This run uses the ASAP7 PDK with modified .lib files. The gates' delay, capacitance and power values were changed, so the results differ from those of the original ASAP7. The other PDK files (.lef, .gds, wire RC) are unchanged.

`src/rtl/scc_pkg.sv`:
```
// Shared fetch/decode definitions: opcodes, default NOP, fetch FSM states and the IF/ID slot payload.
package scc_pkg;

  localparam int unsigned XLEN         = 32;
  localparam int unsigned OPC_W        = 7;
  localparam int unsigned IMM16_W      = 16;
  localparam int unsigned PERF_FETCH_W = 32;
  localparam int unsigned PERF_FLUSH_W = 16;

  localparam logic [OPC_W-1:0] OPC_B  = 7'b1100000;
  localparam logic [OPC_W-1:0] OPC_BR = 7'b1100010;

  localparam logic [XLEN-1:0] NOP_INSTR_DEFAULT = 32'h0000_0000;

  typedef enum logic [1:0] {
    S_REQ   = 2'd0,
    S_RSP   = 2'd1,
    S_DRAIN = 2'd2
  } fetch_state_e;

  typedef struct packed {
    logic            valid;
    logic [XLEN-1:0] pc;
    logic [XLEN-1:0] instr;
  } slot_t;

  // Clear the byte-offset bits of an address.
  function automatic logic [XLEN-1:0] word_align(input logic [XLEN-1:0] a);
    return a & 32'hFFFF_FFFC;
  endfunction

endpackage

```
`src/rtl/fetch_b_target.sv`:
```
// Combinational B-opcode detect and PC-relative target (sign-extended word offset).
module fetch_b_target
  import scc_pkg::*;
(
  input  logic [XLEN-1:0]    pc_i,
  input  logic [OPC_W-1:0]   opcode_i,
  input  logic [IMM16_W-1:0] imm16_i,
  output logic               is_b_c_o,
  output logic [XLEN-1:0]    target_c_o
);

  logic [XLEN-1:0] offset;

  assign is_b_c_o   = (opcode_i == OPC_B);
  assign offset     = {{14{imm16_i[15]}}, imm16_i, 2'b00};
  assign target_c_o = pc_i + offset;

endmodule

```
`src/rtl/fetch_ctrl.sv`:
```
// Instruction-fetch sequencer: owns the PC, one outstanding IM request, local B resolution, redirects.
// Optional performance counters are built when FETCH_CTRL_PERF_EN is defined.
module fetch_ctrl
  import scc_pkg::*;
#(
  parameter logic [31:0] RESET_PC  = 32'h0000_0000,
  parameter logic [31:0] NOP_INSTR = NOP_INSTR_DEFAULT
) (
  input  logic        clk,
  input  logic        rst_n,
  input  logic        stall_i,
  input  logic        redirect_i,
  input  logic [31:0] redirect_pc_i,
  output logic        im_req_o,
  output logic [31:0] im_addr_o,
  input  logic        im_ready_i,
  input  logic        im_valid_i,
  input  logic [31:0] im_rdata_i,
  output logic [31:0] instr_o,
  output logic        instr_valid_o,
  output logic [31:0] pc_o
`ifdef FETCH_CTRL_PERF_EN
  ,
  output logic [31:0] perf_fetch_o,
  output logic [15:0] perf_flush_o
`endif
);

  localparam logic [XLEN-1:0] PC_INIT = word_align(RESET_PC);

  fetch_state_e    state_q, state_d;
  logic [XLEN-1:0] pc_q, pc_d;
  slot_t           slot_q, slot_d;
  logic            run_q;
  logic            slot_free;
  logic            req_c;
  logic            accept;
  logic            is_b;
  logic [XLEN-1:0] b_target;

  fetch_b_target u_b_target (
    .pc_i       (pc_q),
    .opcode_i   (im_rdata_i[31:25]),
    .imm16_i    (im_rdata_i[15:0]),
    .is_b_c_o   (is_b),
    .target_c_o (b_target)
  );

  // run_q keeps the request line low while reset is asserted and for the release cycle.
  assign slot_free = !slot_q.valid || !stall_i;
  assign req_c     = run_q && (state_q == S_REQ) && slot_free;
  assign accept    = req_c && im_ready_i;

  assign im_req_o      = req_c;
  assign im_addr_o     = pc_q;
  assign instr_o       = slot_q.instr;
  assign instr_valid_o = slot_q.valid;
  assign pc_o          = slot_q.pc;

  always_ff @(posedge clk or negedge rst_n) begin
    if (!rst_n) begin
      state_q <= S_REQ;
      pc_q    <= PC_INIT;
      slot_q  <= '{valid: 1'b0, pc: PC_INIT, instr: NOP_INSTR};
      run_q   <= 1'b0;
    end else begin
      state_q <= state_d;
      pc_q    <= pc_d;
      slot_q  <= slot_d;
      run_q   <= 1'b1;
    end
  end

  always_comb begin
    state_d = state_q;
    pc_d    = pc_q;
    slot_d  = slot_q;

    if (slot_q.valid && !stall_i) begin
      slot_d.valid = 1'b0;
      slot_d.instr = NOP_INSTR;
    end

    case (state_q)
      S_REQ: begin
        if (accept) state_d = S_RSP;
      end
      S_RSP: begin
        if (im_valid_i) begin
          state_d = S_REQ;
          if (is_b) begin
            pc_d = b_target;
          end else begin
            slot_d = '{valid: 1'b1, pc: pc_q, instr: im_rdata_i};
            pc_d   = pc_q + 32'd4;
          end
        end
      end
      S_DRAIN: begin
        if (im_valid_i) state_d = S_REQ;
      end
      default: state_d = S_REQ;
    endcase

    // Redirect wins over everything; a response arriving this cycle is the stale one being dropped.
    if (redirect_i) begin
      pc_d   = word_align(redirect_pc_i);
      slot_d = '{valid: 1'b0, pc: slot_q.pc, instr: NOP_INSTR};
      case (state_q)
        S_REQ:          state_d = accept ? S_DRAIN : S_REQ;
        S_RSP, S_DRAIN: state_d = im_valid_i ? S_REQ : S_DRAIN;
        default:        state_d = S_REQ;
      endcase
    end
  end

`ifdef FETCH_CTRL_PERF_EN
  logic [PERF_FETCH_W-1:0] perf_fetch_q;
  logic [PERF_FLUSH_W-1:0] perf_flush_q;
  logic                    deliver_c;
  logic                    flush_evt_c;

  assign deliver_c   = (state_q == S_RSP) && im_valid_i && !is_b && !redirect_i;
  assign flush_evt_c = redirect_i && (slot_q.valid || (state_q != S_REQ) || accept);

  // Saturating event counters.
  always_ff @(posedge clk or negedge rst_n) begin
    if (!rst_n) begin
      perf_fetch_q <= '0;
      perf_flush_q <= '0;
    end else begin
      if (deliver_c && (perf_fetch_q != '1)) perf_fetch_q <= perf_fetch_q + 32'd1;
      if (flush_evt_c && (perf_flush_q != '1)) perf_flush_q <= perf_flush_q + 16'd1;
    end
  end

  assign perf_fetch_o = perf_fetch_q;
  assign perf_flush_o = perf_flush_q;
`endif

endmodule

```
`config.mk`:
```
export PLATFORM = asap7
export DESIGN_NAME = fetch_ctrl
export DESIGN_NICKNAME = d
export VERILOG_FILES = /design/src/rtl/scc_pkg.sv /design/src/rtl/fetch_b_target.sv /design/src/rtl/fetch_ctrl.sv
export SDC_FILE = /design/constraint.sdc
export NUM_CORES = 1
export LEC_CHECK = 0
export BC_NLDM_LIB_FILES = /design/modified/asap7sc7p5t_AO_RVT_FF_nldm_211120.lib /design/modified/asap7sc7p5t_INVBUF_RVT_FF_nldm_220122.lib /design/modified/asap7sc7p5t_OA_RVT_FF_nldm_211120.lib /design/modified/asap7sc7p5t_SIMPLE_RVT_FF_nldm_211120.lib /design/modified/asap7sc7p5t_SEQ_RVT_FF_nldm_220123.lib
export BUFFER_PORTS_ARGS = -buffer_cell BUFx2_ASAP7_75t_R
export CORE_MARGIN = 2.5
export CORE_UTILIZATION = 58
export CORNER = BC
export CTS_CLUSTER_DIAMETER = 50
export DETAILED_ROUTE_END_ITERATION = 12
export MAX_ROUTING_LAYER = M5
export PLACE_DENSITY_LB_ADDON = 0.2
export SLEW_MARGIN = 15
export SYNTH_ARGS = -nofsm -noshare
export SYNTH_HDL_FRONTEND = slang
export SYNTH_SLANG_ARGS = --single-unit
```
`constraint.sdc`:
```
# times in ps, capacitances in fF
create_clock -name clk -period 610 [get_ports clk]
set_input_delay 30.5 -clock clk [delete_from_list [all_inputs] [get_ports clk]]
set_output_delay 30.5 -clock clk [all_outputs]
set_load 5 [all_outputs]
```
`asap7_excerpts/config.mk`:
```
# Excerpt of asap7/config.mk
# A value set with ?= is a default, which the design's own settings replace.
export DONT_USE_CELLS          = *x1p*_ASAP7* *xp*_ASAP7*
export DONT_USE_CELLS          += SDF* ICG*
export PLACE_DENSITY ?= 0.60
export MIN_ROUTING_LAYER       ?= M2
export MIN_CLK_ROUTING_LAYER   ?= M4
export MAX_ROUTING_LAYER       ?= M7
```
`asap7_excerpts/tech.lef`:
```
# Excerpt of asap7/lef/asap7_tech_1x_201209.lef
LAYER M2
  TYPE ROUTING ;
  DIRECTION HORIZONTAL ;
  WIDTH 0.018 ;
  PITCH 0.045 0.036 ;
END M2
LAYER M3
  TYPE ROUTING ;
  DIRECTION VERTICAL ;
  PITCH 0.036 ;
  WIDTH 0.018 ;
END M3
LAYER M4
  TYPE ROUTING ;
  DIRECTION HORIZONTAL ;
  PITCH 0.048 ;
  WIDTH 0.024 ;
END M4
LAYER M5
  TYPE ROUTING ;
  DIRECTION VERTICAL ;
  PITCH 0.048 ;
  WIDTH 0.024 ;
END M5
LAYER M6
  TYPE ROUTING ;
  DIRECTION HORIZONTAL ;
  PITCH 0.064 ;
  WIDTH 0.032 ;
END M6
LAYER M7
  TYPE ROUTING ;
  DIRECTION VERTICAL ;
  PITCH 0.064 ;
  WIDTH 0.032 ;
  TYPE ROUTING ;
  DIRECTION VERTICAL ;
END M7
# Excerpt of asap7/lef/asap7sc7p5t_28_R_1x_220121a.lef
SITE asap7sc7p5t
  CLASS CORE ;
  SIZE 0.054 BY 0.270 ;
END asap7sc7p5t
```
`asap7_excerpts/setRC.tcl`:
```
# Excerpt of asap7/setRC.tcl
# kohm/um and fF/um, for estimates until the routed wires are extracted.
set_layer_rc -layer M2 -resistance 4.62311E-02 -capacitance 1.84542E-01
set_layer_rc -layer M3 -resistance 3.63251E-02 -capacitance 1.53955E-01
set_layer_rc -layer M4 -resistance 2.03083E-02 -capacitance 1.89434E-01
set_layer_rc -layer M5 -resistance 1.93005E-02 -capacitance 1.71593E-01
set_layer_rc -layer M6 -resistance 1.18619E-02 -capacitance 1.76146E-01
set_layer_rc -layer M7 -resistance 1.25311E-02 -capacitance 1.47030E-01
set_wire_rc -signal -resistance 3.23151E-02 -capacitance 1.73323E-01
set_wire_rc -clock -resistance 5.13971E-02 -capacitance 1.44549E-01
```
`asap7_excerpts/modified/cells.lib`:
```
/* modified .lib: these are not the original PDK's values */
/* An excerpt, not the whole library; the values are the modified ones that the flow read. It holds,
   for a selection of cell families, the type with the most total area after synthesis (run 1). It
   also covers part of the worst setup path after synthesis (run 1). Some of that path's arcs have
   their delay table, with only the index points near the path's slews and loads. Of an arc's
   conditions, only those that set its delay on the path are kept. The other tables are samples, cut
   to their first index points. All files have the units and conditions of the first. Everything
   else is left out. */
/* /design/modified/asap7sc7p5t_AO_RVT_FF_nldm_211120.lib (modified) */
library (asap7sc7p5t_AO_RVT_FF_nldm_211120) {
  delay_model : table_lookup;
  capacitive_load_unit (1,ff);
  leakage_power_unit : "1pW";
  time_unit : "1ps";
  voltage_unit : "1V";
  nom_voltage : 0.77;
  lu_table_template (delay_template_7x7_x1) {
    variable_1 : input_net_transition;
    variable_2 : total_output_net_capacitance;
  }
  cell (AO22x1_ASAP7_75t_R) {
    area : 0.13122;
    pin (Y) {
      direction : output;
      function : "(A1 * A2) + (B1 * B2)";
      max_capacitance : 46.08;
      timing () {
        related_pin : "A1";
        timing_sense : positive_unate;
        timing_type : combinational;
        when : "(A2 * !B1 * B2)";
        cell_fall (delay_template_7x7_x1) {
          index_1 ("10, 20, 40");
          index_2 ("0.72, 1.44, 2.88");
          values ( \
            "19.8502, 22.273, 26.3534", \
            "22.2465, 24.6606, 28.7284", \
            "26.1595, 28.6386, 32.787" \
          );
        }
      }
    }
    pin (A1) {
      direction : input;
      capacitance : 0.336248;
    }
    pin (A2) {
      direction : input;
      capacitance : 0.365385;
    }
    pin (B1) {
      direction : input;
      capacitance : 0.355984;
    }
    pin (B2) {
      direction : input;
      capacitance : 0.377564;
    }
  }
  cell (AO32x1_ASAP7_75t_R) {
    area : 0.11664;
    leakage_power () {
      value : 61.5975;
    }
    pin (Y) {
      direction : output;
      function : "(A1 * A2 * A3) + (B1 * B2)";
      max_capacitance : 46.08;
    }
    pin (A1) {
      direction : input;
      capacitance : 0.450306;
    }
    pin (A2) {
      direction : input;
      capacitance : 0.380487;
    }
    pin (A3) {
      direction : input;
      capacitance : 0.419133;
    }
    pin (B1) {
      direction : input;
      capacitance : 0.393586;
    }
    pin (B2) {
      direction : input;
      capacitance : 0.358902;
    }
  }
}
/* /design/modified/asap7sc7p5t_INVBUF_RVT_FF_nldm_220122.lib (modified) */
library (asap7sc7p5t_INVBUF_RVT_FF_nldm_211120) {
  lu_table_template (delay_template_7x7_x1) {
    variable_1 : input_net_transition;
    variable_2 : total_output_net_capacitance;
  }
  power_lut_template (power_template_7x7_x1) {
    variable_1 : input_transition_time;
    variable_2 : total_output_net_capacitance;
  }
  cell (BUFx2_ASAP7_75t_R) {
    area : 0.0729;
    leakage_power () {
      value : 46.9684;
    }
    pin (Y) {
      direction : output;
      function : "A";
      max_capacitance : 92.16;
      timing () {
        related_pin : "A";
        timing_sense : positive_unate;
        timing_type : combinational;
        cell_rise (delay_template_7x7_x1) {
          index_1 ("20, 40, 80");
          index_2 ("2.88, 5.76, 11.52");
          values ( \
            "28.7123, 34.7702, 46.2513", \
            "34.3123, 40.3902, 51.9809", \
            "41.5902, 47.8102, 59.315" \
          );
        }
      }
      internal_power () {
        related_pin : "A";
        rise_power (power_template_7x7_x1) {
          index_1 ("5, 10");
          index_2 ("1.44, 2.88, 5.76");
          values ( \
            "0.428083, 0.447619, 0.468354", \
            "0.41527, 0.43228, 0.452019" \
          );
        }
      }
    }
    pin (A) {
      direction : input;
      capacitance : 0.530879;
    }
  }
  cell (INVx1_ASAP7_75t_R) {
    area : 0.04374;
    leakage_power () {
      value : 14.3511;
    }
    pin (Y) {
      direction : output;
      function : "!A";
      max_capacitance : 46.08;
      timing () {
        related_pin : "A";
        timing_sense : negative_unate;
        timing_type : combinational;
        cell_rise (delay_template_7x7_x1) {
          index_1 ("5, 10");
          index_2 ("0.72, 1.44, 2.88");
          values ( \
            "7.10432, 9.80565, 15.0953", \
            "9.12604, 12.1059, 17.3717" \
          );
        }
      }
    }
    pin (A) {
      direction : input;
      capacitance : 0.512787;
    }
  }
}
/* /design/modified/asap7sc7p5t_OA_RVT_FF_nldm_211120.lib (modified) */
library (asap7sc7p5t_OA_RVT_FF_nldm_211120) {
  lu_table_template (delay_template_7x7_x1) {
    variable_1 : input_net_transition;
    variable_2 : total_output_net_capacitance;
  }
  power_lut_template (power_template_7x7_x1) {
    variable_1 : input_transition_time;
    variable_2 : total_output_net_capacitance;
  }
  cell (OA21x2_ASAP7_75t_R) {
    area : 0.10206;
    leakage_power () {
      value : 50.909;
    }
    pin (Y) {
      direction : output;
      function : "(A1 * B) + (A2 * B)";
      max_capacitance : 92.16;
      internal_power () {
        related_pin : "B";
        when : "(!A1 * A2)";
        rise_power (power_template_7x7_x1) {
          index_1 ("5, 10, 20");
          index_2 ("1.44, 2.88");
          values ( \
            "0.238788, 0.249839", \
            "0.232299, 0.242617", \
            "0.227069, 0.234452" \
          );
        }
      }
    }
    pin (A1) {
      direction : input;
      capacitance : 0.537971;
    }
    pin (A2) {
      direction : input;
      capacitance : 0.564186;
    }
    pin (B) {
      direction : input;
      capacitance : 0.553599;
    }
  }
  cell (OAI21x1_ASAP7_75t_R) {
    area : 0.11664;
    pin (Y) {
      direction : output;
      function : "(!A1 * !A2) + (!B)";
      max_capacitance : 46.08;
      timing () {
        related_pin : "A1";
        timing_sense : negative_unate;
        timing_type : combinational;
        cell_fall (delay_template_7x7_x1) {
          index_1 ("10, 20");
          index_2 ("1.44, 2.88");
          values ( \
            "8.03924, 10.9986", \
            "9.29938, 12.6722" \
          );
        }
      }
    }
    pin (A1) {
      direction : input;
      capacitance : 1.07811;
    }
    pin (A2) {
      direction : input;
      capacitance : 0.93866;
    }
    pin (B) {
      direction : input;
      capacitance : 1.19963;
    }
  }
}
/* /design/modified/asap7sc7p5t_SIMPLE_RVT_FF_nldm_211120.lib (modified) */
library (asap7sc7p5t_SIMPLE_RVT_FF_nldm_250407) {
  lu_table_template (delay_template_7x7) {
    variable_1 : input_net_transition;
    variable_2 : total_output_net_capacitance;
  }
  cell (AND2x2_ASAP7_75t_R) {
    area : 0.08748;
    cell_leakage_power : 59.4032;
    leakage_power () {
      value : 59.4032;
    }
    pin (Y) {
      direction : output;
      function : "(A * B)";
      max_capacitance : 92.16;
    }
    pin (A) {
      direction : input;
      capacitance : 0.435456;
    }
    pin (B) {
      direction : input;
      capacitance : 0.444298;
    }
  }
  cell (AND4x2_ASAP7_75t_R) {
    area : 0.11664;
    pin (Y) {
      direction : output;
      function : "(A * B * C * D)";
      max_capacitance : 92.16;
      timing () {
        related_pin : "C";
        timing_sense : positive_unate;
        timing_type : combinational;
        cell_rise (delay_template_7x7) {
          index_1 ("5, 10, 20");
          index_2 ("1.44, 2.88, 5.76");
          values ( \
            "42.35, 47.6827, 56.3678", \
            "43.6242, 48.957, 57.6358", \
            "45.986, 51.3144, 59.9873" \
          );
        }
      }
    }
    pin (A) {
      direction : input;
      capacitance : 0.505773;
    }
    pin (B) {
      direction : input;
      capacitance : 0.472504;
    }
    pin (C) {
      direction : input;
      capacitance : 0.470753;
    }
    pin (D) {
      direction : input;
      capacitance : 0.484405;
    }
  }
  cell (FAx1_ASAP7_75t_R) {
    area : 0.20412;
    cell_leakage_power : 62.5349;
    leakage_power () {
      value : 62.5349;
    }
    pin (CON) {
      direction : output;
      function : "(!A * !B) + (!A * !CI) + (!B * !CI)";
      max_capacitance : 46.08;
    }
    pin (SN) {
      direction : output;
      function : "(A * B * !CI) + (A * !B * CI) + (!A * B * CI) + (!A * !B * !CI)";
      max_capacitance : 46.08;
    }
    pin (A) {
      direction : input;
      capacitance : 1.57333;
    }
    pin (B) {
      direction : input;
      capacitance : 1.72632;
    }
    pin (CI) {
      direction : input;
      capacitance : 1.27149;
    }
  }
  cell (MAJx2_ASAP7_75t_R) {
    area : 0.13122;
    pin (Y) {
      direction : output;
      function : "(A * B) + (A * C) + (B * C)";
      max_capacitance : 92.16;
      timing () {
        related_pin : "C";
        timing_sense : positive_unate;
        timing_type : combinational;
        when : "(A * !B)";
        cell_rise (delay_template_7x7) {
          index_1 ("10, 20");
          index_2 ("1.44, 2.88");
          values ( \
            "31.7524, 36.2532", \
            "35.0988, 39.6061" \
          );
        }
      }
    }
    pin (A) {
      direction : input;
      capacitance : 0.508269;
    }
    pin (B) {
      direction : input;
      capacitance : 0.963039;
    }
    pin (C) {
      direction : input;
      capacitance : 0.829336;
    }
  }
  cell (NAND2x1_ASAP7_75t_R) {
    area : 0.08748;
    cell_leakage_power : 48.9253;
    leakage_power () {
      value : 48.9253;
    }
    pin (Y) {
      direction : output;
      function : "(!A) + (!B)";
      max_capacitance : 46.08;
      timing () {
        related_pin : "B";
        timing_sense : negative_unate;
        timing_type : combinational;
        cell_fall (delay_template_7x7) {
          index_1 ("10, 20, 40");
          index_2 ("1.44, 2.88");
          values ( \
            "14.5648, 20.0302", \
            "18.0252, 25.0211", \
            "22.223, 31.4768" \
          );
        }
      }
    }
    pin (A) {
      direction : input;
      capacitance : 0.722917;
    }
    pin (B) {
      direction : input;
      capacitance : 0.723969;
    }
  }
  cell (NOR2x1_ASAP7_75t_R) {
    area : 0.08748;
    cell_leakage_power : 32.5698;
    leakage_power () {
      value : 32.5698;
    }
    pin (Y) {
      direction : output;
      function : "(!A * !B)";
      max_capacitance : 46.08;
    }
    pin (A) {
      direction : input;
      capacitance : 0.947813;
    }
    pin (B) {
      direction : input;
      capacitance : 0.960645;
    }
  }
  cell (NOR2x2_ASAP7_75t_R) {
    area : 0.1458;
    pin (Y) {
      direction : output;
      function : "(!A * !B)";
      max_capacitance : 92.16;
      timing () {
        related_pin : "A";
        timing_sense : negative_unate;
        timing_type : combinational;
        cell_rise (delay_template_7x7) {
          index_1 ("5, 10");
          index_2 ("1.44, 2.88");
          values ( \
            "9.28839, 11.9107", \
            "10.9228, 13.6364" \
          );
        }
      }
    }
    pin (A) {
      direction : input;
      capacitance : 1.83423;
    }
    pin (B) {
      direction : input;
      capacitance : 1.93712;
    }
  }
  cell (OR3x1_ASAP7_75t_R) {
    area : 0.08748;
    cell_leakage_power : 41.4998;
    leakage_power () {
      value : 41.4998;
    }
    pin (Y) {
      direction : output;
      function : "(A) + (B) + (C)";
      max_capacitance : 46.08;
      timing () {
        related_pin : "A";
        timing_sense : positive_unate;
        timing_type : combinational;
        cell_rise (delay_template_7x7) {
          index_1 ("5, 10, 20");
          index_2 ("0.72, 1.44");
          values ( \
            "9.58611, 11.5835", \
            "10.9365, 12.9364", \
            "12.7811, 14.8097" \
          );
        }
      }
    }
    pin (A) {
      direction : input;
      capacitance : 0.62101;
    }
    pin (B) {
      direction : input;
      capacitance : 0.582528;
    }
    pin (C) {
      direction : input;
      capacitance : 0.613955;
    }
  }
  cell (TIEHIx1_ASAP7_75t_R) {
    area : 0.04374;
    cell_leakage_power : 0.354587;
    leakage_power () {
      value : 0.354587;
    }
    pin (H) {
      direction : output;
      function : "1";
    }
  }
  cell (XNOR2x2_ASAP7_75t_R) {
    area : 0.16038;
    cell_leakage_power : 98.7936;
    leakage_power () {
      value : 98.7936;
    }
    pin (Y) {
      direction : output;
      function : "(A * B) + (!A * !B)";
      max_capacitance : 92.16;
      timing () {
        related_pin : "A";
        timing_sense : non_unate;
        timing_type : combinational;
        cell_rise (delay_template_7x7) {
          index_1 ("5, 10");
          index_2 ("1.44, 2.88, 5.76");
          values ( \
            "26.5412, 29.4435, 34.6541", \
            "28.0201, 30.9293, 36.1347" \
          );
        }
      }
    }
    pin (A) {
      direction : input;
      capacitance : 1.0606;
    }
    pin (B) {
      direction : input;
      capacitance : 0.994053;
    }
  }
}
/* /design/modified/asap7sc7p5t_SEQ_RVT_FF_nldm_220123.lib (modified) */
library (asap7sc7p5t_SEQ_RVT_FF_nldm_220123) {
  lu_table_template (delay_template_7x7) {
    variable_1 : input_net_transition;
    variable_2 : total_output_net_capacitance;
  }
  power_lut_template (passive_power_template_7x1) {
    variable_1 : input_transition_time;
  }
  cell (DFFASRHQNx1_ASAP7_75t_R) {
    area : 0.37908;
    leakage_power () {
      value : 167.79;
    }
    pin (QN) {
      direction : output;
      function : "IQN";
      max_capacitance : 46.08;
      timing () {
        related_pin : "CLK";
        timing_sense : non_unate;
        timing_type : rising_edge;
        cell_rise (delay_template_7x7) {
          index_1 ("5, 10");
          index_2 ("0.72, 1.44");
          values ( \
            "62.0658, 67.9993", \
            "64.6111, 70.5617" \
          );
        }
      }
    }
    pin (CLK) {
      direction : input;
      capacitance : 0.392459;
      internal_power () {
        when : "(!D * !RESETN * !SETN * !QN)";
        rise_power (passive_power_template_7x1) {
          index_1 ("5, 10, 20");
          values ( \
            "0.34788, 0.342846, 0.337971" \
          );
        }
      }
    }
    pin (D) {
      direction : input;
      capacitance : 0.486275;
    }
    pin (RESETN) {
      direction : input;
      capacitance : 0.626269;
    }
    pin (SETN) {
      direction : input;
      capacitance : 0.908279;
    }
    ff (IQN,IQNN) {
      clear : "!SETN";
      clocked_on : "CLK";
      next_state : "!D";
      preset : "!RESETN";
    }
  }
}
```
# results with the modified .lib
[Use of the excerpt's cells after synthesis (run 1)]
Instances and area
  DFFASRHQNx1: number 96, area 36.392 µm²
  BUFx2: number 114, area 8.311 µm²
  OA21x2: number 59, area 6.022 µm²
  XNOR2x2: number 37, area 5.934 µm²
  OR3x1: number 65, area 5.686 µm²
  INVx1: number 128, area 5.599 µm²
  AND2x2: number 56, area 4.899 µm²
  AO32x1: number 41, area 4.782 µm²
  NAND2x1: number 41, area 3.587 µm²
  AO22x1: number 17, area 2.231 µm²
  OAI21x1: number 19, area 2.216 µm²
  NOR2x1: number 22, area 1.925 µm²
  NOR2x2: number 2, area 0.292 µm²
  FAx1: number 1, area 0.204 µm²
  MAJx2: number 1, area 0.131 µm²
  AND4x2: number 1, area 0.117 µm²
  TIEHIx1: number 1, area 0.044 µm²
  types not in the excerpt (34): number 259, area 29.699 µm²
  all cells: number 960, area 118.069 µm²

[Worst setup path after synthesis (run 1), arc by arc]
Ideal clock, no wire load.
Launch
  path type: input to register
  input arrival: 30.5 ps
Arc by arc
  NOR2x2: timing arc A to Y, edges fall to rise, slew at the input 0.0 ps, load capacitance 2.02 fF, cell delay 8.7 ps, arrival at the output 39.2 ps
  AND5x2: timing arc D to Y, edges rise to rise, slew at the input 12.0 ps, load capacitance 5.21 fF, cell delay 59.0 ps, arrival at the output 98.2 ps
  BUFx2: timing arc A to Y, edges rise to rise, slew at the input 37.7 ps, load capacitance 7.29 fF, cell delay 42.8 ps, arrival at the output 141.0 ps
  BUFx2: timing arc A to Y, edges rise to rise, slew at the input 37.0 ps, load capacitance 5.17 fF, cell delay 38.3 ps, arrival at the output 179.3 ps
  BUFx2: timing arc A to Y, edges rise to rise, slew at the input 28.1 ps, load capacitance 5.87 fF, cell delay 37.2 ps, arrival at the output 216.5 ps
  NAND2x1: timing arc B to Y, edges rise to fall, slew at the input 30.6 ps, load capacitance 1.73 fF, cell delay 21.9 ps, arrival at the output 238.4 ps
  FAx1: timing arc B to CON, edges fall to rise, slew at the input 28.8 ps, load capacitance 2.92 fF, cell delay 58.6 ps, arrival at the output 297.0 ps
  AND2x2: timing arc B to Y, edges rise to rise, slew at the input 89.8 ps, load capacitance 0.83 fF, cell delay 42.9 ps, arrival at the output 340.0 ps
  MAJx2: timing arc C to Y, edges rise to rise, slew at the input 14.6 ps, load capacitance 1.08 fF, cell delay 32.2 ps, arrival at the output 372.1 ps
  OAI21x1: timing arc A1 to Y, edges rise to fall, slew at the input 16.9 ps, load capacitance 2.15 fF, cell delay 10.5 ps, arrival at the output 382.6 ps
  AO222x2: timing arc B1 to Y, edges fall to fall, slew at the input 16.0 ps, load capacitance 2.97 fF, cell delay 35.8 ps, arrival at the output 418.5 ps
  AO22x1: timing arc A1 to Y, edges fall to fall, slew at the input 15.7 ps, load capacitance 1.72 fF, cell delay 24.4 ps, arrival at the output 442.9 ps
  AND2x2: timing arc B to Y, edges fall to fall, slew at the input 13.2 ps, load capacitance 1.53 fF, cell delay 27.3 ps, arrival at the output 470.1 ps
  OA211x2: timing arc A1 to Y, edges fall to fall, slew at the input 12.3 ps, load capacitance 2.33 fF, cell delay 25.1 ps, arrival at the output 495.2 ps
  OAI21x1: timing arc B to Y, edges fall to rise, slew at the input 13.3 ps, load capacitance 0.47 fF, cell delay 5.7 ps, arrival at the output 501.0 ps
  AND4x2: timing arc C to Y, edges rise to rise, slew at the input 10.5 ps, load capacitance 0.49 fF, cell delay 40.2 ps, arrival at the output 541.2 ps
At the end point
  arrival: 541.2 ps
  data required time: 584.2 ps
  slack: 43.1 ps

# results with the modified .lib
==> report_table.html, run 1 <==
<table>
<tr><th>Metric</th><th>Value</th></tr>
<tr><th colspan="2">Worst setup path</th></tr>
<tr><td>Count of cells along the worst register-to-register path</td><td>13</td></tr>
<tr><td>Startpoint of the worst register-to-register path</td><td>im_addr_o[2]</td></tr>
<tr><td>CP Cell Sequence</td><td>INVx1 -&gt; OA21x2 -&gt; INVx1 -&gt; FAx1 -&gt; AND2x2 -&gt; MAJx2 -&gt; OAI21x1 -&gt; AO222x2 -&gt; AO22x1 -&gt; AND2x2 -&gt; OA211x2 -&gt; OAI21x1 -&gt; AND4x2</td></tr>
<tr><td>Timing endpoint of the critical path</td><td>im_addr_o[28]</td></tr>
<tr><td>WS Path Type</td><td>register to register</td></tr>
<tr><td>Required arrival time at the worst endpoint</td><td>~670 ps</td></tr>
<tr><td>Launching element type of the critical path</td><td>register</td></tr>
<tr><td>Slowest cell on the critical path</td><td>DFFASRHQNx1</td></tr>
<tr><td>Endpoint of the most critical register-to-register path</td><td>im_addr_o[28]</td></tr>
<tr><td>Endpoint type of the worst setup path</td><td>register</td></tr>
<tr><td>Worst setup path start</td><td>im_addr_o[2]</td></tr>
<tr><td>Slack of the worst reg-to-reg path</td><td>~140 ps</td></tr>
<tr><td>Worst path arrival time</td><td>approximately 530 ps</td></tr>
<tr><td>CP max FO</td><td>5</td></tr>
<tr><td>Stage delay of the slowest cell on the critical path</td><td>72 ps</td></tr>
<tr><th colspan="2">Synth</th></tr>
<tr><td>Number of synthesized register bits</td><td>96</td></tr>
<tr><td>Cell with the most instances after synthesis</td><td>INVx1</td></tr>
<tr><td>Async SR Flop Fraction</td><td>100%</td></tr>
<tr><td>Mean post-synth cell area</td><td>0.123 sq um</td></tr>
<tr><td>Netlist Area Pre-Place</td><td>118 sq um</td></tr>
<tr><td>Share of synthesized area occupied by flip-flops and latches</td><td>between 30% and 40%</td></tr>
<tr><td>Library cells used by synthesis</td><td>51</td></tr>
<tr><td>Post-synthesis cell count</td><td>960</td></tr>
<tr><td>Top post-synthesis cells by area</td><td>DFFASRHQNx1, BUFx2, OA21x2, XNOR2x2, OR3x1</td></tr>
<tr><td>Ranking of synthesized cells by instance count</td><td>INVx1, BUFx2, DFFASRHQNx1</td></tr>
<tr><td>Post-synth top flop</td><td>DFFASRHQNx1</td></tr>
<tr><td>Biggest area consumer among synthesized cells</td><td>DFFASRHQNx1</td></tr>
<tr><td>Total number of yosys warnings</td><td>1</td></tr>
<tr><td>Fraction of synthesized cell area taken by the top area cell type</td><td>30.8%</td></tr>
<tr><th colspan="2">Power and ir drop</th></tr>
<tr><td>Static Leakage</td><td>between 40 and 50 nW</td></tr>
<tr><td>Switching power</td><td>approximately 0.00028 W</td></tr>
<tr><td>Reg power frac</td><td>31.5%</td></tr>
<tr><td>Cell Pwr Density</td><td>6050 nW/um^2</td></tr>
<tr><td>Internal Power</td><td>0.000579 W</td></tr>
<tr><td>Comb pwr share</td><td>roughly 48%</td></tr>
<tr><td>Clock network fraction of design power</td><td>between 20% and 30%</td></tr>
<tr><td>Worst supply voltage drop on vdd</td><td>between 0.002 and 0.0025 V</td></tr>
<tr><td>Proportion of total power due to net switching</td><td>32.9%</td></tr>
<tr><th colspan="2">STA</th></tr>
<tr><td>Setup Viol. Count Final</td><td>0</td></tr>
<tr><td>Worst-case clock skew</td><td>6.57 ps</td></tr>
<tr><td>Max-slew headroom</td><td>roughly 25%</td></tr>
<tr><td>RSZ-0062 raised after global routing</td><td>no</td></tr>
<tr><td>Final Worst Setup Slack</td><td>139 ps</td></tr>
<tr><td>Worst-Margin Slew</td><td>240 ps</td></tr>
<tr><td>Fin Setup TNS</td><td>0 ps</td></tr>
<tr><td>Final Hold Violating Endpoints</td><td>0</td></tr>
<tr><td>Final slew viol count</td><td>0</td></tr>
<tr><td>Fin crit period</td><td>471 ps</td></tr>
<tr><td>Post-route clock period utilization</td><td>roughly 77%</td></tr>
<tr><td>Maximum achievable frequency</td><td>2.12 GHz</td></tr>
<tr><th colspan="2">Clocking</th></tr>
<tr><td>Clock root buffer</td><td>BUFx4</td></tr>
<tr><td>CTS tree</td><td>done</td></tr>
<tr><td>TritonCTS Buffers</td><td>9</td></tr>
<tr><td>Count of hold buffers inserted by post-cts repair</td><td>150</td></tr>
<tr><td>Number of clock sinks</td><td>96</td></tr>
<tr><td>Post-CTS setup repair buffer count</td><td>0</td></tr>
<tr><td>Clock latency of the later-clocked register in the worst-skew pair</td><td>77 ps</td></tr>
<tr><td>Clk pin slew, worst setup/hold paths</td><td>around 32 ps</td></tr>
<tr><td>Maximum buffer depth of the clock tree</td><td>2</td></tr>
<tr><td>Resize count post-CTS</td><td>0</td></tr>
<tr><td>Count of H-tree levels built during CTS</td><td>3</td></tr>
<tr><th colspan="2">Finish</th></tr>
<tr><td>Post-layout nets</td><td>1346</td></tr>
<tr><td>Count of fill cells added during filler insertion</td><td>1106</td></tr>
<tr><td>Final cell utilization of the core</td><td>71.6%</td></tr>
<tr><td>Fraction of layout instances using a drive strength above 1</td><td>between 40% and 50%</td></tr>
<tr><td>Layout overhead on the synthesized area</td><td>20.9%</td></tr>
<tr><td>Final cell count without fillers</td><td>1384</td></tr>
<tr><td>Count of antenna diodes in the layout</td><td>0</td></tr>
<tr><th colspan="2">Floorplan</th></tr>
<tr><td>X dimension of the die</td><td>19.3 um</td></tr>
<tr><td>Ports placed on the boundary</td><td>between 150 and 200</td></tr>
<tr><td>Die outline height</td><td>19.3 um</td></tr>
<tr><td>Placeable Area</td><td>199 sq um</td></tr>
<tr><td>Initial core utilization</td><td>59.2%</td></tr>
<tr><td>Core Rows</td><td>52</td></tr>
<tr><td>Area of the die</td><td>371 sq um</td></tr>
<tr><th colspan="2">Route</th></tr>
<tr><td>Number of remaining DRC errors</td><td>0</td></tr>
<tr><td>Wire length after detailed routing</td><td>3210 um</td></tr>
<tr><td>M3 wirelength from detailed routing</td><td>between 1500 and 2000 um</td></tr>
<tr><td>M4 routed WL</td><td>around 470 um</td></tr>
<tr><td>First DRT Iteration DRCs</td><td>257</td></tr>
<tr><td>Via density per instance</td><td>around 7.4</td></tr>
<tr><td>Avg WL per Cell</td><td>2.32 um</td></tr>
<tr><td>First drt pass iteration count</td><td>4</td></tr>
<tr><td>Total routed wire length on the M2 layer</td><td>1050 um</td></tr>
<tr><td>Total number of vias</td><td>10300</td></tr>
<tr><td>Antenna-violating nets left</td><td>0</td></tr>
<tr><th colspan="2">Flow run</th></tr>
<tr><td>Number of max-cap violations</td><td>0</td></tr>
<tr><th colspan="2">Min path</th></tr>
<tr><td>Worst min-delay path category</td><td>primary input to register</td></tr>
<tr><td>Startpoint of the tightest hold check path</td><td>redirect_pc_i[16]</td></tr>
<tr><th colspan="2">Global routing</th></tr>
<tr><td>Global-route wire length before repair</td><td>4890 um</td></tr>
<tr><td>Via count of the first global-routing pass</td><td>9257</td></tr>
<tr><td>Total routing usage reported by global routing</td><td>13.3%</td></tr>
<tr><td>Aggregate global routing overflow</td><td>0</td></tr>
<tr><td>Pin count of the biggest net entering global routing</td><td>87</td></tr>
<tr><th colspan="2">Run status</th></tr>
<tr><td>Result of the run</td><td>finished, final reports clean</td></tr>
<tr><th colspan="2">Place</th></tr>
<tr><td>Sum of net half-perimeters after detailed placement</td><td>2270 um</td></tr>
<tr><td>Global placer's final weighted congestion</td><td>slightly above 0.6</td></tr>
<tr><td>Cell total after placement</td><td>1213</td></tr>
<tr><td>Worst slack at placement</td><td>around 110 ps</td></tr>
<tr><td>Number of buffers added on ports</td><td>roughly 160</td></tr>
</table>
[kinds of logic after synthesis]
kind of cell             after synthesis  synth area share (%)
AO/OA/AOI/OAI                        266                  26.7
XOR/XNOR                              39                  5.31
adder cells (fa/ha/maj)                2                 0.284
buffers and inverters                249                  12.4
flip-flops                            96                  30.8
other                                  2                0.0741
AND/OR/NAND/NOR                      306                  24.4
[worst max-delay path, delay by kind of cell, from the launching register on]
kind / cells / cell delay, ps
AO/OA/AOI/OAI: 6 / 139
AND/OR/NAND/NOR: 3 / 116
adder cells (fa/ha/maj): 2 / 86
flip-flops: 1 / 72
buffers and inverters: 2 / 38
[area by class of cell]
type | count | area (sq um) | share of cell area, %
sequential | 96 | 36.4 | 25.5
clock buffer | 10 | 1.06 | 0.746
inverter | 129 | 5.66 | 3.96
clock inverter | 6 | 1.33 | 0.930
multi-input combinational | 613 | 67.0 | 46.9
timing repair buffer | 325 | 23.8 | 16.7
tap | 104 | 3.03 | 2.13
tie | 101 | 4.42 | 3.10
[how the worst min path moves through the flow]
stage	to	slack, ps	depth (start not counted)
after floorplan	im_addr_o[10]	2	0
after detailed placement	pc_o[15]	35	1
after global routing	im_addr_o[14]	0.2	4
final	im_addr_o[16]	3	4
after CTS	im_addr_o[12]	0.02	4
after global placement	pc_o[13]	36	1
[state kept, by name, indices dropped and copies added, names as in the netlist]
signal         flops
instr_valid_o      1
im_addr_o         30
run_q              1
pc_o              30
instr_o           32
state_q            2
[stage by stage]
step           cell area [sq um]  hold WS [ps]  total power (W)
2_1_floorplan                122          2.10         0.000558
3_3_place_gp                 129          36.0         0.000656
3_5_place_dp                 129          34.7         0.000659
4_1_cts                      142        0.0164         0.000864
5_1_grt                      143         0.192         0.000889
6_report                     143          2.84         0.000863
[power by group through the flow]
stage	sequential (W)	clock (W)	combinational [W]
global route	0.000275	0.000183	0.000432
finish	0.000272	0.000174	0.000417
detailed placement	0.000278	0	0.000381
CTS	0.000272	0.000175	0.000417
floorplan	0.000265	0	0.000293
global placement	0.000277	0	0.000379
[cells in the final DEF, fill, tap and decap left out, drive strengths merged, types with 8 or more instances in the layout]
master,n
NAND2,41
AND4,17
TIEHI,97
OR3,65
BUF,335
OA21,59
INV,132
OR5,11
AOI21,11
DFFASRHQN,96
AO221,11
OAI21,19
AO32,41
AND5,8
AND2,56
AO21,53
XNOR2,38
NOR2,24
AOI22,9
AO22,17
OR2,33
OA211,20
AND3,25
OR4,20
[per-layer routing]
metal / GRT usage, % / vias up / share of wire (%)
M7: - / - / 0
M1: - / 3834 / -
M4: 4.51 / 105 / 15
M3: 21.1 / 807 / 49
M6: - / 0 / 0
M5: 2.36 / 0 / 3.7
M2: 21.7 / 5547 / 33
No activity file was read; power rests on OpenSTA's default activity.
==> inputs of run 2 (changes only) <==
clock period = 490 ps   (was 610 ps; I/O delays follow)
# results with the modified .lib
==> report_table.html, run 2 (synthesis gave the netlist of run 1 again) <==
<table>
<tr><th>Metric</th><th>Value</th></tr>
<tr><th colspan="2">Floorplan</th></tr>
<tr><td>Core Rows</td><td>52</td></tr>
<tr><td>Ports placed on the boundary</td><td>approximately 170</td></tr>
<tr><td>Initial core utilization</td><td>between 50% and 60%</td></tr>
<tr><td>Die outline height</td><td>19.3 um</td></tr>
<tr><td>Area of the die</td><td>approximately 370 sq um</td></tr>
<tr><td>Placeable Area</td><td>about 200 sq um</td></tr>
<tr><td>X dimension of the die</td><td>19.3 um</td></tr>
<tr><th colspan="2">Power and ir drop</th></tr>
<tr><td>Clock network fraction of design power</td><td>20.0%</td></tr>
<tr><td>Comb pwr share</td><td>48.9%</td></tr>
<tr><td>Cell Pwr Density</td><td>about 7500 nW/um^2</td></tr>
<tr><td>Proportion of total power due to net switching</td><td>roughly 33%</td></tr>
<tr><td>Static Leakage</td><td>50.6 nW</td></tr>
<tr><td>Reg power frac</td><td>31.1%</td></tr>
<tr><td>Internal Power</td><td>0.000728 W</td></tr>
<tr><td>Worst supply voltage drop on vdd</td><td>0.00250 V</td></tr>
<tr><td>Switching power</td><td>0.000355 W</td></tr>
<tr><th colspan="2">Clocking</th></tr>
<tr><td>Clock root buffer</td><td>BUFx4</td></tr>
<tr><td>CTS tree</td><td>done</td></tr>
<tr><td>Post-CTS setup repair buffer count</td><td>0</td></tr>
<tr><td>Number of clock sinks</td><td>96</td></tr>
<tr><td>TritonCTS Buffers</td><td>9</td></tr>
<tr><td>Count of H-tree levels built during CTS</td><td>3</td></tr>
<tr><td>Clock latency of the later-clocked register in the worst-skew pair</td><td>between 70 and 80 ps</td></tr>
<tr><td>Maximum buffer depth of the clock tree</td><td>2</td></tr>
<tr><td>Clk pin slew, worst setup/hold paths</td><td>32 ps</td></tr>
<tr><th colspan="2">Worst setup path</th></tr>
<tr><td>Endpoint type of the worst setup path</td><td>register</td></tr>
<tr><td>Launching element type of the critical path</td><td>register</td></tr>
<tr><td>Count of cells along the worst register-to-register path</td><td>13</td></tr>
<tr><td>Worst path arrival time</td><td>around 500 ps</td></tr>
<tr><td>Buffer and inverter count on the worst path</td><td>2</td></tr>
<tr><td>Stage delay of the slowest cell on the critical path</td><td>72 ps</td></tr>
<tr><td>WS Path Type</td><td>register to register</td></tr>
<tr><td>Family of cells with the greatest summed delay on the critical path</td><td>simple AND/OR/NAND/NOR gates</td></tr>
<tr><td>CP max FO</td><td>5</td></tr>
<tr><td>Levels on crit path</td><td>13</td></tr>
<tr><td>CP Cell Sequence</td><td>INVx1 -&gt; OA21x2 -&gt; INVx1 -&gt; FAx1 -&gt; AND2x2 -&gt; MAJx2 -&gt; OAI21x1 -&gt; AO222x2 -&gt; NAND3x1 -&gt; AOI211x1 -&gt; NAND2x1 -&gt; AND4x1 -&gt; AOI211x1</td></tr>
<tr><td>Required arrival time at the worst endpoint</td><td>556 ps</td></tr>
<tr><td>Slowest cell on the critical path</td><td>DFFASRHQNx1</td></tr>
<tr><th colspan="2">Finish</th></tr>
<tr><td>Layout overhead on the synthesized area</td><td>22.4%</td></tr>
<tr><td>Register cell area after layout</td><td>36.4 sq um</td></tr>
<tr><td>Most frequent cells in the layout</td><td>BUFx2, INVx1, TIEHIx1</td></tr>
<tr><td>Count of antenna diodes in the layout</td><td>0</td></tr>
<tr><td>Most common library cell in the layout ignoring fill and taps</td><td>BUFx2</td></tr>
<tr><td>Fraction of layout instances using a drive strength above 1</td><td>approximately 46%</td></tr>
<tr><td>Post-layout nets</td><td>1368</td></tr>
<tr><td>Count of fill cells added during filler insertion</td><td>1060</td></tr>
<tr><td>Area of the multi-input gates</td><td>67.1 sq um</td></tr>
<tr><td>Max reg flops</td><td>32</td></tr>
<tr><th colspan="2">STA</th></tr>
<tr><td>Maximum achievable frequency</td><td>2.28 GHz</td></tr>
<tr><td>Post-route clock period utilization</td><td>89.4%</td></tr>
<tr><td>Max-slew headroom</td><td>38.4%</td></tr>
<tr><td>Setup Viol. Count Final</td><td>0</td></tr>
<tr><td>Hold_ws</td><td>5.21 ps</td></tr>
<tr><td>Fin crit period</td><td>438 ps</td></tr>
<tr><td>Worst-case clock skew</td><td>5.01 ps</td></tr>
<tr><td>Final Hold Violating Endpoints</td><td>0</td></tr>
<tr><td>RSZ-0062 raised after global routing</td><td>no</td></tr>
<tr><td>Fin Setup TNS</td><td>0 ps</td></tr>
<tr><td>Final slew viol count</td><td>0</td></tr>
<tr><td>Worst-Margin Slew</td><td>197 ps</td></tr>
<tr><th colspan="2">Run status</th></tr>
<tr><td>Result of the run</td><td>finished, final reports clean</td></tr>
<tr><th colspan="2">Min path</th></tr>
<tr><td>Number of instances on the worst hold path</td><td>4</td></tr>
<tr><td>Worst min-delay path category</td><td>primary input to register</td></tr>
<tr><th colspan="2">Place</th></tr>
<tr><td>Global placer's final weighted congestion</td><td>0.630</td></tr>
<tr><td>Number of buffers added on ports</td><td>161</td></tr>
<tr><td>Sum of net half-perimeters after detailed placement</td><td>2270 um</td></tr>
<tr><th colspan="2">Route</th></tr>
<tr><td>Wire length after detailed routing</td><td>3250 um</td></tr>
<tr><td>Number of remaining DRC errors</td><td>0</td></tr>
<tr><td>Total number of vias</td><td>10400</td></tr>
<tr><td>First drt pass iteration count</td><td>4</td></tr>
<tr><td>Avg WL per Cell</td><td>2.31 um</td></tr>
<tr><td>First DRT Iteration DRCs</td><td>364</td></tr>
<tr><td>Antenna-violating nets left</td><td>0</td></tr>
<tr><td>Via density per instance</td><td>7.42</td></tr>
<tr><th colspan="2">Global routing</th></tr>
<tr><td>GR Util M2</td><td>22.3%</td></tr>
<tr><td>M3 Use GR</td><td>21.2%</td></tr>
<tr><td>Pin count of the biggest net entering global routing</td><td>77</td></tr>
<tr><td>Aggregate global routing overflow</td><td>0</td></tr>
<tr><td>Via count of the first global-routing pass</td><td>9412</td></tr>
<tr><td>Total routing usage reported by global routing</td><td>13.5%</td></tr>
<tr><td>Global-route wire length before repair</td><td>4940 um</td></tr>
<tr><td>Gr busiest metal</td><td>M2</td></tr>
<tr><td>Grt M4 use</td><td>under 10%</td></tr>
<tr><th colspan="2">Flow run</th></tr>
<tr><td>Number of max-cap violations</td><td>0</td></tr>
</table>
[run 2: cell types whose count changed in the layout (fill, tap and decap cells not counted)]
cell          change
BUFx2            +14
BUFx3             +5
BUFx6f            +2
INVx6             +2
AND2x2            -1
AND2x4            +1
AO22x1            -1
AO22x2            +1
BUFx8             +1
CKINVDCx6p67      -1
INVx4             -1
NAND2x1           -1
NAND2x2           +1
[run 2: through the flow]
step                      total power (W)  cells  cell area [sq um]  setup WS, ps  util [%]
after CTS                         0.00108   1405                144          51.6      72.5
after global placement           0.000821   1220                130          46.1      65.1
after global routing              0.00111   1406                145          31.1      72.5
final                             0.00108   1406                145          51.8      72.5
after detailed placement         0.000824   1220                130          46.3      65.1
after floorplan                  0.000695   1059                123         0.938         -
[run 2: final timing paths]
path / from / to / slack, ps
setup / recovery: im_addr_o[2] / im_addr_o[26] / 52
setup reg to reg: im_addr_o[2] / im_addr_o[26] / 52
hold reg to reg: instr_o[8] / instr_o[8] / 70
max in group asynchronous: rst_n / im_addr_o[19] / 418
min in group asynchronous: rst_n / pc_o[2] / 14
hold / removal: im_rdata_i[3] / instr_o[3] / 5
[run 2: final cells by class]
cell class | count | area share [%]
Timing Repair Buffer | 347 | 17.8
Multi-Input combinational cell | 613 | 46.4
Inverter | 129 | 3.91
Clock buffer | 10 | 0.736
Tap cell | 104 | 2.10
Sequential cell | 96 | 25.2
Clock inverter | 6 | 0.777
Tie cell | 101 | 3.06
[run 2: worst reg2reg max path, delay by kind of cell (launching register included)]
family / cells / stage delay, ps
buffers and inverters: 2 / 39
AND/OR/NAND/NOR: 4 / 140
flip-flops: 1 / 72
AO/OA/AOI/OAI: 5 / 111
adder cells (fa/ha/maj): 2 / 69
[run 2: power by group through the flow]
stage | clock [W] | combinational (W) | sequential, W
finish | 0.000217 | 0.000530 | 0.000336
global route | 0.000226 | 0.000548 | 0.000340
CTS | 0.000217 | 0.000531 | 0.000336
detailed placement | 0 | 0.000480 | 0.000344
global placement | 0 | 0.000478 | 0.000343
floorplan | 0 | 0.000365 | 0.000330
[run 2: layer usage]
| metal | vias to the layer above | wire, um |
|---|---|---|
| M3 | 819 | 1590 |
| M1 | 3878 | - |
| M6 | 0 | 0 |
| M7 | - | 0 |
| M2 | 5634 | 1040 |
| M4 | 104 | 482 |
| M5 | 0 | 131 |
[run 2: repair_timing]
item                                    4_1_cts  5_1_grt
hold buffers                                169        1
hold endpoints to repair                    141        1
endpoints found under the setup margin        0        0
==> inputs of run 3 (changes only) <==
CORE_MARGIN = unset   (was 2.5)
# results with the modified .lib
==> report_table.html, run 3 (synthesis gave the netlist of run 1 again) <==
<table>
<tr><th>Metric</th><th>Value</th></tr>
<tr><th colspan="2">Route</th></tr>
<tr><td>Total number of vias</td><td>10400</td></tr>
<tr><td>Avg WL per Cell</td><td>2.13 um</td></tr>
<tr><td>Via density per instance</td><td>~7.4</td></tr>
<tr><td>First drt pass iteration count</td><td>4</td></tr>
<tr><td>First DRT Iteration DRCs</td><td>337</td></tr>
<tr><td>Wire length after detailed routing</td><td>2990 um</td></tr>
<tr><td>Antenna-violating nets left</td><td>0</td></tr>
<tr><td>Number of remaining DRC errors</td><td>0</td></tr>
<tr><th colspan="2">Power and ir drop</th></tr>
<tr><td>Static Leakage</td><td>50.6 nW</td></tr>
<tr><td>Worst supply voltage drop on vdd</td><td>approximately 0.0026 V</td></tr>
<tr><td>Cell Pwr Density</td><td>7600 nW/um^2</td></tr>
<tr><th colspan="2">Worst setup path</th></tr>
<tr><td>Worst path arrival time</td><td>509 ps</td></tr>
<tr><td>CP Cell Sequence</td><td>INVx1 -&gt; OA21x2 -&gt; INVx1 -&gt; FAx1 -&gt; AND2x2 -&gt; MAJx2 -&gt; OAI21x1 -&gt; AO222x2 -&gt; NAND3x1 -&gt; AOI211x1 -&gt; NAND2x1 -&gt; AND4x1 -&gt; AOI211x1</td></tr>
<tr><td>Slack of the worst reg-to-reg path</td><td>~48 ps</td></tr>
<tr><td>Count of cells along the worst register-to-register path</td><td>13</td></tr>
<tr><td>Family of cells with the greatest summed delay on the critical path</td><td>simple AND/OR/NAND/NOR gates</td></tr>
<tr><td>WS Path Type</td><td>register to register</td></tr>
<tr><td>Startpoint of the worst register-to-register path</td><td>im_addr_o[2]</td></tr>
<tr><td>Launching element type of the critical path</td><td>register</td></tr>
<tr><td>Endpoint of the most critical register-to-register path</td><td>im_addr_o[26]</td></tr>
<tr><td>Buffer and inverter count on the worst path</td><td>2</td></tr>
<tr><td>Slowest cell on the critical path</td><td>DFFASRHQNx1</td></tr>
<tr><td>Endpoint type of the worst setup path</td><td>register</td></tr>
<tr><td>Required arrival time at the worst endpoint</td><td>557 ps</td></tr>
<tr><td>CP max FO</td><td>5</td></tr>
<tr><td>Stage delay of the slowest cell on the critical path</td><td>71 ps</td></tr>
<tr><th colspan="2">STA</th></tr>
<tr><td>Maximum achievable frequency</td><td>2.26 GHz</td></tr>
<tr><td>Final slew viol count</td><td>0</td></tr>
<tr><td>Final Hold Violating Endpoints</td><td>0</td></tr>
<tr><td>RSZ-0062 raised after global routing</td><td>no</td></tr>
<tr><td>Setup Viol. Count Final</td><td>0</td></tr>
<tr><td>Worst-case clock skew</td><td>between 6 and 7 ps</td></tr>
<tr><td>Worst-Margin Slew</td><td>approximately 190 ps</td></tr>
<tr><td>Fin Setup TNS</td><td>0 ps</td></tr>
<tr><td>Post-route clock period utilization</td><td>90.3%</td></tr>
<tr><td>Max-slew headroom</td><td>40.8%</td></tr>
<tr><td>Hold_ws</td><td>2.86 ps</td></tr>
<tr><td>Fin crit period</td><td>between 400 and 500 ps</td></tr>
<tr><th colspan="2">Floorplan</th></tr>
<tr><td>Area of the die</td><td>265 sq um</td></tr>
<tr><td>X dimension of the die</td><td>~16 um</td></tr>
<tr><td>Placeable Area</td><td>approximately 200 sq um</td></tr>
<tr><td>Ports placed on the boundary</td><td>about 170</td></tr>
<tr><td>Die outline height</td><td>16.3 um</td></tr>
<tr><td>Core Rows</td><td>52</td></tr>
<tr><td>Initial core utilization</td><td>59.2%</td></tr>
<tr><th colspan="2">Clocking</th></tr>
<tr><td>Number of clock sinks</td><td>96</td></tr>
<tr><td>TritonCTS Buffers</td><td>9</td></tr>
<tr><td>Count of H-tree levels built during CTS</td><td>3</td></tr>
<tr><td>CTS tree</td><td>done</td></tr>
<tr><td>Post-CTS setup repair buffer count</td><td>0</td></tr>
<tr><td>Maximum buffer depth of the clock tree</td><td>2</td></tr>
<tr><td>Clock latency of the later-clocked register in the worst-skew pair</td><td>77 ps</td></tr>
<tr><td>Clock root buffer</td><td>BUFx4</td></tr>
<tr><td>Clk pin slew, worst setup/hold paths</td><td>33 ps</td></tr>
<tr><th colspan="2">Flow run</th></tr>
<tr><td>Number of max-cap violations</td><td>0</td></tr>
<tr><th colspan="2">Min path</th></tr>
<tr><td>Worst min-delay path category</td><td>primary input to register</td></tr>
<tr><td>Startpoint of the tightest hold check path</td><td>im_rdata_i[3]</td></tr>
<tr><td>Worst Hold End</td><td>instr_o[3]</td></tr>
<tr><td>Number of instances on the worst hold path</td><td>4</td></tr>
<tr><th colspan="2">Global routing</th></tr>
<tr><td>Total routing usage reported by global routing</td><td>17.9%</td></tr>
<tr><td>Global-route wire length before repair</td><td>4740 um</td></tr>
<tr><td>Aggregate global routing overflow</td><td>0</td></tr>
<tr><td>Pin count of the biggest net entering global routing</td><td>75</td></tr>
<tr><td>Via count of the first global-routing pass</td><td>about 9600</td></tr>
<tr><th colspan="2">Run status</th></tr>
<tr><td>Result of the run</td><td>finished, final reports clean</td></tr>
<tr><th colspan="2">Place</th></tr>
<tr><td>Sum of net half-perimeters after detailed placement</td><td>between 2000 and 2500 um</td></tr>
<tr><td>Global placer's final weighted congestion</td><td>0.626</td></tr>
<tr><td>Number of buffers added on ports</td><td>161</td></tr>
<tr><td>Cell total after placement</td><td>1220</td></tr>
<tr><th colspan="2">Finish</th></tr>
<tr><td>Register cell area after layout</td><td>36.4 sq um</td></tr>
<tr><td>Layout overhead on the synthesized area</td><td>22.4%</td></tr>
<tr><td>Fraction of layout instances using a drive strength above 1</td><td>45.8%</td></tr>
<tr><td>Post-layout nets</td><td>1366</td></tr>
<tr><td>Count of fill cells added during filler insertion</td><td>1034</td></tr>
<tr><td>Most frequent cells in the layout</td><td>BUFx2, INVx1, TIEHIx1</td></tr>
<tr><td>Count of antenna diodes in the layout</td><td>0</td></tr>
<tr><td>Max reg flops</td><td>32</td></tr>
<tr><td>Final cell count without fillers</td><td>1404</td></tr>
<tr><td>Most common library cell in the layout ignoring fill and taps</td><td>BUFx2</td></tr>
<tr><td>Area of the multi-input gates</td><td>67.1 sq um</td></tr>
</table>
## run 3: tightest hold or removal path, delay by kind of cell
kind / cells / cell delay (ps)
buffers and inverters: 3 / 65
AOI/OAI and AO/OA: 1 / 16
## run 3: how the worst max path moves through the flow
stage / startpoint / depth (start not counted) / endpoint / slack (ps)
finish: im_addr_o[2] / 13 / im_addr_o[26] / 48
global route: im_addr_o[2] / 13 / im_addr_o[26] / 28
CTS: im_addr_o[2] / 13 / im_addr_o[26] / 50
detailed placement: im_rdata_i[26] / 15 / im_addr_o[20] / 45
global placement: im_rdata_i[26] / 15 / im_addr_o[20] / 47
floorplan: im_rdata_i[25] / 16 / im_addr_o[28] / 0.9
## run 3: where the power goes
group,switching [W],internal (W)
logic,0.000222,0.000305
registers,0.0000285,0.000308
clock network,0.000100,0.000135
## run 3: area by class of cell
type	instances	area share, %
multi-input combinational	613	46.4
clock buffer	10	0.857
tie	101	3.06
sequential	96	25.2
tap	104	2.10
timing repair buffer	345	17.7
clock inverter	6	0.746
inverter	129	3.91
## run 3: routing by layer
layer  wire, um  up-vias  global-route usage [%]
M1            -     3875                       -
M2          952     5575                    30.6
M3         1510      871                    28.7
M4          406      120                    3.38
M5          122        0                    4.22
M6            0        0                       -
M7            0        -                       -
## run 3: repair_timing
action                                  in CTS  in global routing
endpoints found under the setup margin       0                  0
hold endpoints to repair                   139                  0
hold buffers                               168                  0
## run 3: per-stage QoR
step / setup slack [ps] / util, % / total power, W / instance area, sq um
3_5_place_dp: 45.3 / 65.1 / 0.000821 / 130
4_1_cts: 49.9 / 72.5 / 0.00110 / 145
5_1_grt: 27.8 / 72.5 / 0.00113 / 145
6_report: 47.6 / 72.5 / 0.00110 / 145
3_3_place_gp: 46.7 / 65.1 / 0.000817 / 130
2_1_floorplan: 0.938 / - / 0.000695 / 123
